### config.mk
export PLATFORM = ihp-sg13g2
export DESIGN_NAME = mix_columns_seq
export DESIGN_NICKNAME = d
export VERILOG_FILES = /design/src/rtl/mix_columns_seq.sv
export SDC_FILE = /design/constraint.sdc
export NUM_CORES = 1
export LEC_CHECK = 0
export BUFFER_PORTS_ARGS = -buffer_cell sg13g2_buf_1
export CAP_MARGIN = 15
export CORE_ASPECT_RATIO = 0.5
export CORE_MARGIN = 17
export CORE_UTILIZATION = 48
export DETAILED_ROUTE_END_ITERATION = 6
export PLACE_DENSITY = 0.69
export SLEW_MARGIN = 20
export SYNTH_ARGS = -nofsm -noshare
export SYNTH_HDL_FRONTEND = slang
export SYNTH_SLANG_ARGS = --single-unit
### constraint.sdc
create_clock -name clk -period 8.3 [get_ports clk]
set_input_delay 1.66 -clock clk [delete_from_list [all_inputs] [get_ports clk]]
set_output_delay 1.66 -clock clk [all_outputs]
set_load 0.1 [all_outputs]
### src/rtl/mix_columns_seq.sv
`default_nettype none
// ============================================================================
// Module   : mix_columns_seq
// Brief    : Iterative AES forward MixColumns, COLS_PER_CYCLE columns/clock,
//            valid/ready in and out, result held until taken downstream.
// Revision : 1.0 - initial release
// ============================================================================
module mix_columns_seq #(
    parameter int COLS_PER_CYCLE = 1
) (
    input  logic         clk,
    input  logic         rst,
    input  logic         in_valid,
    output logic         in_ready,
    input  logic [127:0] in_data,
    output logic         out_valid,
    input  logic         out_ready,
    output logic [127:0] out_data,
    output logic         busy
);

    generate
        if (!(COLS_PER_CYCLE == 1 || COLS_PER_CYCLE == 2 || COLS_PER_CYCLE == 4)) begin : g_bad_cols
            $error("mix_columns_seq: COLS_PER_CYCLE must be 1, 2 or 4");
        end
    endgenerate

    localparam int         c_ngroups  = 4 / COLS_PER_CYCLE;
    localparam logic [1:0] c_last_grp = 2'(c_ngroups - 1);

    localparam logic [1:0] c_st_idle = 2'd0;
    localparam logic [1:0] c_st_busy = 2'd1;
    localparam logic [1:0] c_st_done = 2'd2;

    function automatic logic [7:0] xtime(input logic [7:0] a);
        return {a[6:0], 1'b0} ^ (a[7] ? 8'h1b : 8'h00);
    endfunction

    function automatic logic [31:0] mix_col(input logic [31:0] c);
        logic [7:0] a0, a1, a2, a3;
        logic [7:0] x0, x1, x2, x3;
        a0 = c[31:24];
        a1 = c[23:16];
        a2 = c[15:8];
        a3 = c[7:0];
        x0 = xtime(a0);
        x1 = xtime(a1);
        x2 = xtime(a2);
        x3 = xtime(a3);
        // 3a = xtime(a) ^ a
        return {x0 ^ (x1 ^ a1) ^ a2 ^ a3,
                a0 ^ x1 ^ (x2 ^ a2) ^ a3,
                a0 ^ a1 ^ x2 ^ (x3 ^ a3),
                (x0 ^ a0) ^ a1 ^ a2 ^ x3};
    endfunction

    logic [1:0]   r_state;
    logic [1:0]   r_grp;
    logic [127:0] r_src;
    logic [127:0] r_res;

    logic [31:0]  w_src_col [4];
    logic [1:0]   w_col_idx [COLS_PER_CYCLE];
    logic [31:0]  w_mix     [COLS_PER_CYCLE];

    generate
        for (genvar c = 0; c < 4; c++) begin : g_unpack
            assign w_src_col[c] = r_src[(3 - c) * 32 +: 32];
        end
        // Lane j of group g works on column g*COLS_PER_CYCLE + j.
        for (genvar j = 0; j < COLS_PER_CYCLE; j++) begin : g_lane
            assign w_col_idx[j] = 2'((int'(r_grp) * COLS_PER_CYCLE + j) % 4);
            assign w_mix[j]     = mix_col(w_src_col[w_col_idx[j]]);
        end
    endgenerate

    always_ff @(posedge clk or posedge rst) begin
        if (rst) begin
            r_state <= c_st_idle;
            r_grp   <= 2'd0;
            r_src   <= 128'd0;
            r_res   <= 128'd0;
        end else begin
            case (r_state)
                c_st_idle: begin
                    if (in_valid) begin
                        r_src   <= in_data;
                        r_grp   <= 2'd0;
                        r_state <= c_st_busy;
                    end
                end
                c_st_busy: begin
                    for (int j = 0; j < COLS_PER_CYCLE; j++) begin
                        r_res[(3 - int'(w_col_idx[j])) * 32 +: 32] <= w_mix[j];
                    end
                    r_grp <= r_grp + 2'd1;
                    if (r_grp == c_last_grp) begin
                        r_state <= c_st_done;
                    end
                end
                c_st_done: begin
                    if (out_ready) begin
                        r_state <= c_st_idle;
                    end
                end
                default: r_state <= c_st_idle;
            endcase
        end
    end

    // Handshake flags depend on the state register only.
    assign in_ready  = (r_state == c_st_idle);
    assign out_valid = (r_state == c_st_done);
    assign busy      = (r_state == c_st_busy) || (r_state == c_st_done);
    assign out_data  = r_res;

endmodule
`default_nettype wire

### ihp-sg13g2_excerpts/config.mk
# From ihp-sg13g2/config.mk (excerpt)
# The design's config.mk overrides what is set with ?=.
export DONT_USE_CELLS += \
sg13g2_lgcp_1 \
sg13g2_sighold \
sg13g2_slgcp_1 \
sg13g2_dfrbp_2
export CORE_MARGIN ?= 17.5
export PLACE_DENSITY ?= 0.65
export MIN_ROUTING_LAYER    ?= Metal2
export MAX_ROUTING_LAYER    ?= Metal5
### ihp-sg13g2_excerpts/tech.lef
# From ihp-sg13g2/lef/sg13g2_tech.lef (excerpt)
LAYER Metal1
  TYPE ROUTING ;
  DIRECTION HORIZONTAL ;
  PITCH 0.42 ;
  WIDTH 0.16 ;
END Metal1
LAYER Metal2
  TYPE ROUTING ;
  DIRECTION VERTICAL ;
  PITCH 0.48 ;
  WIDTH 0.20 ;
END Metal2
LAYER Metal3
  TYPE ROUTING ;
  DIRECTION HORIZONTAL ;
  PITCH 0.42 ;
  WIDTH 0.20 ;
END Metal3
LAYER Metal4
  TYPE ROUTING ;
  DIRECTION VERTICAL ;
  PITCH 0.48 ;
  WIDTH 0.20 ;
END Metal4
LAYER Metal5
  TYPE ROUTING ;
  DIRECTION HORIZONTAL ;
  PITCH 0.42 ;
  WIDTH 0.20 ;
END Metal5
# From ihp-sg13g2/lef/sg13g2_stdcell.lef (excerpt)
SITE CoreSite
  CLASS CORE ;
  SIZE 0.48 BY 3.78 ;
END CoreSite
### ihp-sg13g2_excerpts/setRC.tcl
# From ihp-sg13g2/setRC.tcl (excerpt)
# Resistance in kohm and capacitance in pF, per um of wire. Final timing uses extracted values instead.
set_layer_rc -layer Metal2 -resistance 2.53519E-03 -capacitance 1.69121E-04
set_layer_rc -layer Metal3 -resistance 1.54329E-03 -capacitance 1.82832E-04
set_layer_rc -layer Metal4 -resistance 6.31424E-04 -capacitance 1.66454E-04
set_layer_rc -layer Metal5 -resistance 6.84051E-04 -capacitance 8.57431E-05
set_wire_rc -signal -resistance 2.07259E-03 -capacitance 1.73072E-04
set_wire_rc -clock -resistance 2.48603E-03 -capacitance 1.44812E-04
### ihp-sg13g2_excerpts/cells.lib
/* Excerpt of the cell library that the flow read, with its values unchanged. It holds, for a
   selection of cell families, the type with the most instances after synthesis. Some cells of the
   worst setup path after synthesis are included. Some of that path's arcs have their delay table,
   with only the index points near the path's slews and loads. Further tables are examples, with
   their first few index points only. Other cells, attributes and tables are omitted. */
/* ihp-sg13g2/lib/sg13g2_stdcell_typ_1p20V_25C.lib */
library (sg13g2_stdcell_typ_1p20V_25C) {
  delay_model : table_lookup;
  capacitive_load_unit (1,pf);
  leakage_power_unit : "1pW";
  time_unit : "1ns";
  voltage_unit : "1V";
  input_threshold_pct_fall : 50;
  input_threshold_pct_rise : 50;
  nom_temperature : 25;
  nom_voltage : 1.2;
  output_threshold_pct_fall : 50;
  output_threshold_pct_rise : 50;
  slew_lower_threshold_pct_fall : 20;
  slew_lower_threshold_pct_rise : 20;
  slew_upper_threshold_pct_fall : 80;
  slew_upper_threshold_pct_rise : 80;
  operating_conditions (sg13g2_stdcell_typ_1p20V_25C) {
    process : 1;
    temperature : 25;
    voltage : 1.2;
  }
  lu_table_template (TIMING_DELAY_7x7ds1) {
    variable_1 : input_net_transition;
    variable_2 : total_output_net_capacitance;
  }
  power_lut_template (passive_POWER_7x1ds1) {
    variable_1 : input_transition_time;
  }
  cell (sg13g2_buf_1) {
    area : 7.2576;
    pin (X) {
      direction : "output";
      function : "A";
      timing () {
        related_pin : "A";
        timing_sense : positive_unate;
        timing_type : combinational;
        cell_fall (TIMING_DELAY_7x7ds1) {
          index_1 ("0.0186, 0.0966");
          index_2 ("0.001, 0.0234, 0.039");
          values ( \
            "0.0526983, 0.107891, 0.142774", \
            "0.0854813, 0.142136, 0.177085" \
          );
        }
      }
    }
    pin (A) {
      direction : "input";
      capacitance : 0.00226339;
      rise_capacitance : 0.00229273;
      fall_capacitance : 0.00223405;
    }
  }
  cell (sg13g2_dfrbpq_1) {
    area : 48.9888;
    cell_leakage_power : 510.516;
    pin (Q) {
      direction : "output";
      function : "IQ";
      timing () {
        related_pin : "CLK";
        timing_sense : non_unate;
        timing_type : rising_edge;
        cell_fall (TIMING_DELAY_7x7ds1) {
          index_1 ("0.0186, 0.0966");
          index_2 ("0.001, 0.0234");
          values ( \
            "0.154285, 0.209118", \
            "0.191894, 0.246853" \
          );
        }
      }
    }
    pin (CLK) {
      direction : "input";
      capacitance : 0.00276968;
      rise_capacitance : 0.00296935;
      fall_capacitance : 0.00253673;
      internal_power () {
        rise_power (passive_POWER_7x1ds1) {
          index_1 ("0.0186, 0.0966");
          values ( \
            "0.0110468, 0.0106605" \
          );
        }
      }
    }
    pin (D) {
      direction : "input";
      capacitance : 0.00141962;
      rise_capacitance : 0.00140953;
      fall_capacitance : 0.00142972;
    }
    pin (RESET_B) {
      direction : "input";
      capacitance : 0.00508666;
      rise_capacitance : 0.00509659;
      fall_capacitance : 0.00507838;
    }
    ff (IQ,IQN) {
      clear : "RESET_B'";
      clocked_on : "CLK";
      next_state : "D";
    }
  }
  cell (sg13g2_mux2_1) {
    area : 18.144;
    cell_leakage_power : 246.339;
    pin (X) {
      direction : "output";
      function : "(!S*A0)+(S*A1)";
    }
    pin (A0) {
      direction : "input";
      capacitance : 0.00278055;
      rise_capacitance : 0.00282301;
      fall_capacitance : 0.00273808;
    }
    pin (A1) {
      direction : "input";
      capacitance : 0.00288461;
      rise_capacitance : 0.0029269;
      fall_capacitance : 0.00284232;
    }
    pin (S) {
      direction : "input";
      capacitance : 0.00505031;
      rise_capacitance : 0.00509659;
      fall_capacitance : 0.00500403;
    }
  }
  cell (sg13g2_nand2_1) {
    area : 7.2576;
    cell_leakage_power : 81.2456;
    pin (Y) {
      direction : "output";
      function : "!(A*B)";
    }
    pin (A) {
      direction : "input";
      capacitance : 0.00288593;
      rise_capacitance : 0.00292764;
      fall_capacitance : 0.00284422;
    }
    pin (B) {
      direction : "input";
      capacitance : 0.00297812;
      rise_capacitance : 0.00309603;
      fall_capacitance : 0.0028602;
    }
  }
  cell (sg13g2_nor2_1) {
    area : 7.2576;
    pin (Y) {
      direction : "output";
      function : "!(A+B)";
      timing () {
        related_pin : "A";
        timing_sense : negative_unate;
        timing_type : combinational;
        cell_rise (TIMING_DELAY_7x7ds1) {
          index_1 ("0.0186, 0.0966");
          index_2 ("0.0648, 0.108");
          values ( \
            "0.410879, 0.65908", \
            "0.442904, 0.691418" \
          );
        }
      }
    }
    pin (A) {
      direction : "input";
      capacitance : 0.00304068;
      rise_capacitance : 0.00301218;
      fall_capacitance : 0.00306918;
    }
    pin (B) {
      direction : "input";
      capacitance : 0.00291906;
      rise_capacitance : 0.00299277;
      fall_capacitance : 0.00284534;
    }
  }
  cell (sg13g2_o21ai_1) {
    area : 9.072;
    cell_leakage_power : 126.64;
    pin (Y) {
      direction : "output";
      function : "!((A1+A2)*B1)";
    }
    pin (A1) {
      direction : "input";
      capacitance : 0.00337155;
      rise_capacitance : 0.00346418;
      fall_capacitance : 0.00327892;
    }
    pin (A2) {
      direction : "input";
      capacitance : 0.0033406;
      rise_capacitance : 0.00352754;
      fall_capacitance : 0.00315366;
    }
    pin (B1) {
      direction : "input";
      capacitance : 0.00320963;
      rise_capacitance : 0.00329962;
      fall_capacitance : 0.00311964;
    }
  }
}
-- Use of the excerpt's cells after synthesis
- instances and area (cell ; count ; total area (um^2)):
    dfrbpq_1 ; 260 ; 12737.1
    mux2_1 ; 132 ; 2395.0
    o21ai_1 ; 127 ; 1152.1
    nand2_1 ; 127 ; 921.7
    buf_1 ; 44 ; 319.3
    nor2_1 ; 2 ; 14.5
    types not in the excerpt (15) ; 169 ; 3240.5
    total ; 861 ; 20780.3

-- Cell delays on the worst setup path before layout
No wires, ideal clock.
- path kind: register to output
- clock arrival at the launching flip-flop: 0.0000 ns
- arc by arc (cell ; pins ; edges ; input slew (ns) ; load (pF) ; arc delay (ns)):
    dfrbpq_1 ; CLK -> Q ; rise -> fall ; 0.0000 ; 0.0022 ; 0.1483
    buf_1 ; A -> X ; fall -> fall ; 0.0180 ; 0.0202 ; 0.0998
    nor2_1 ; A -> Y ; fall -> rise ; 0.0704 ; 0.1031 ; 0.6524
- arrival time: 0.9005 ns
- required time: 6.6400 ns
- path slack: 5.7395 ns

==> impl_metrics.toml <==
[yosys]
ys_seq_area_frac = 0.6129
yosysMostFrequentCell = "dfrbpq_1"
synth-xor-area-share = 0.07684
ys.flop_type = "dfrbpq_1"
synth_cell_type_count = 21
yosys-top-cells-count = "260 x dfrbpq_1, 132 x mux2_1, 127 x nand2_1, 127 x o21ai_1, 84 x xnor2_1"
netlist.area_leader.share = 0.6129
syn_nets = 993
ys_ff_latch = 260
synthMuxAreaShare = 0.1739
synth.avg_cell_area_um2 = 24.14
synth_cells = 861
synth_top_area_cell = "dfrbpq_1"
yosys-top-cells-area = "dfrbpq_1 61%, mux2_1 12%, mux4_1 5.9%"
synth_compound_area_frac = 0.05658
yosys_warnings = 1
synth_area_mm2 = 0.02078
yosys.area_share.simple = 0.04907
synth_comb_area_leader = "multiplexers"

[cts]
cts_buffer_depth = 3
cts_setup_buffers = 0
clock_latency_ns = 0.26
clk_pin_slew_ns = 0.02
postCtsHoldBufs = 0
cts_tree = "done"
cts_root_buf = "buf_16"
cts_made_buffers = 42
cts_resized = 0
h-tree-depth = 3
clkSinkCount = 260

[layout]
fin_util = 0.5948
insertedDiodeCount = 0
stdcell_count = 1227
area_delta_synth_final_pct = 20.78
final_cell_area_mm2 = 0.02510
drive_gt1_frac = 0.04075
nNetsFinal = 1353

[detailed_routing]
via_per_inst = 6.214
ant_nets = 0
num_vias = 7624
wire_per_inst_um = 35.14
drt-total-wl_mm = 43.11
dr.pass1.iters = 4
drt-initial-drc-count = 419
drc = 0

[worst_setup_path]
critPathTopFamily = "buffers and inverters"
timing.rr.end = "out_data[41]"
path_class = "primary input to async pin"
worst-path-max-fanout = 8
critPathCaptureType = "async pin"
r2r_slack_ns = 5.36
reg2reg_depth = 9
setup.worst_path.start_class = "primary input"
path_buf_inv = 9
cpMaxStageDelayCell = "buf_1"
crit_path_frequent_cell = "buf_1"
reg2reg_from = "r_grp[0]"
critPathMaxStageDelay_ns = 0.25
path_cells = "buf_1, inv_1, buf_1, buf_1, buf_1, buf_1, buf_1, buf_1, buf_1"
worst_ep_arrival_time_ns = 3.47
cp.required_ns = 8.37

[floorplanning]
initial_core_util = 0.4925
coreArea_mm2 = 0.04220
die-area_mm2 = 0.05945
die_w_um = 328.3
num_rows = 38
ios = 263
die_h_um = 181.1
nWellTaps = 0

[place]
place_congestion = 0.4988
place_area_mm2 = 0.02287
io_buffers = 262
dp_cells = 1177
hpwl_mm = 35.09

[grt]
grt_util_all_layers = 0.09384
grt_pass1_wl_mm = 64.69
grt_max_degree = 9
grt_pass1_vias = 8302
antenna_found_initial = 0
overflow = 0

[hold_path]
min_to = "out_data[69]"
min_delay_path_depth = 2
hold_start = "out_data[69]"
min_path_type = "flop to flop"

[sta]
final_max_slew_viol_count = 0
max_freq_mhz = 294.5
setup_tns_ns = 0
fin_crit_sh = 0.4091
worst_pin_slew_ns = 0.4753
layout_min_cycle_time_ns = 3.396
hold_viol = 0
drv_fanout = 0
setup_viol = 0
maxSlewHeadroom = 0.8104
rsz0062_at_grt = "false"
fin_skew_ns = 0.008442

[outcome]
status = "finished, final reports clean"

[job]
max_cap_viol_count = 0
-- layout by cell type (no fill, tap or decap) --
cell      count
or2_1         1
buf_16       49
nand3_1       1
inv_1         4
a22oi_1       1
buf_1       372
xor2_1       26
xnor2_1      84
o21ai_1     127
inv_4         1
nand2b_1      5
a21o_1        1
nand4_1       1
dfrbpq_1    260
nor2b_1       1
nand2_1     127
mux2_1      132
mux4_1       32
nor2_1        2
-- stage by stage --
step                setup WS [ns]  hold slack (ns)
detailed placement          4.657           0.2754
global placement            4.735           0.2703
finish                      4.904           0.2788
floorplan                   2.040           0.2988
global route                4.791           0.2944
CTS                         4.942           0.2819
-- worst max path at each step --
stage | to | slack (ns) | cells after the start | start
CTS | out_data[81] | 4.94 | 9 | rst
finish | out_data[50] | 4.90 | 9 | rst
detailed placement | out_data[50] | 4.66 | 9 | rst
global placement | out_data[113] | 4.73 | 9 | rst
floorplan | out_data[0] | 2.04 | 1 | rst
global route | out_data[17] | 4.79 | 9 | rst
-- layout make-up --
cell class,count,area [um^2]
clock buffer,49,2223
clock inverter,1,10.89
fill,2062,17100
inverter,4,21.77
multi-input combinational,541,7406
sequential,260,12740
timing repair buffer,372,2700
-- tightest hold or removal path: stages, from the launching register on --
cell and delay (ns):
dfrbpq_1 0.17, nand2_1 0.03, o21ai_1 0.04
-- cell families (layout without fill, tap and decap cells) --
kind of cell	count (synthesis)	after routing
flip-flops	260	260
AO/OA/AOI/OAI	129	129
AND/OR/NAND/NOR	138	138
XOR/XNOR	110	110
multiplexers	164	164
buffers and inverters	60	426
-- registers in the layout, indices dropped and copies added (netlist names) --
name / flops
r_state: 2
r_src: 128
out_data: 128
r_grp: 2
-- metal layers --
metal   up-vias  track usage  wire (um)
Metal1     3942            -          -
Metal2     3604       0.2482      25190
Metal3       78       0.1386      17300
Metal4        0            0        625
Metal5        -            0          0
Power is not shown: default switching activity piles up to over one toggle a cycle in this logic, so the estimate is an artifact.
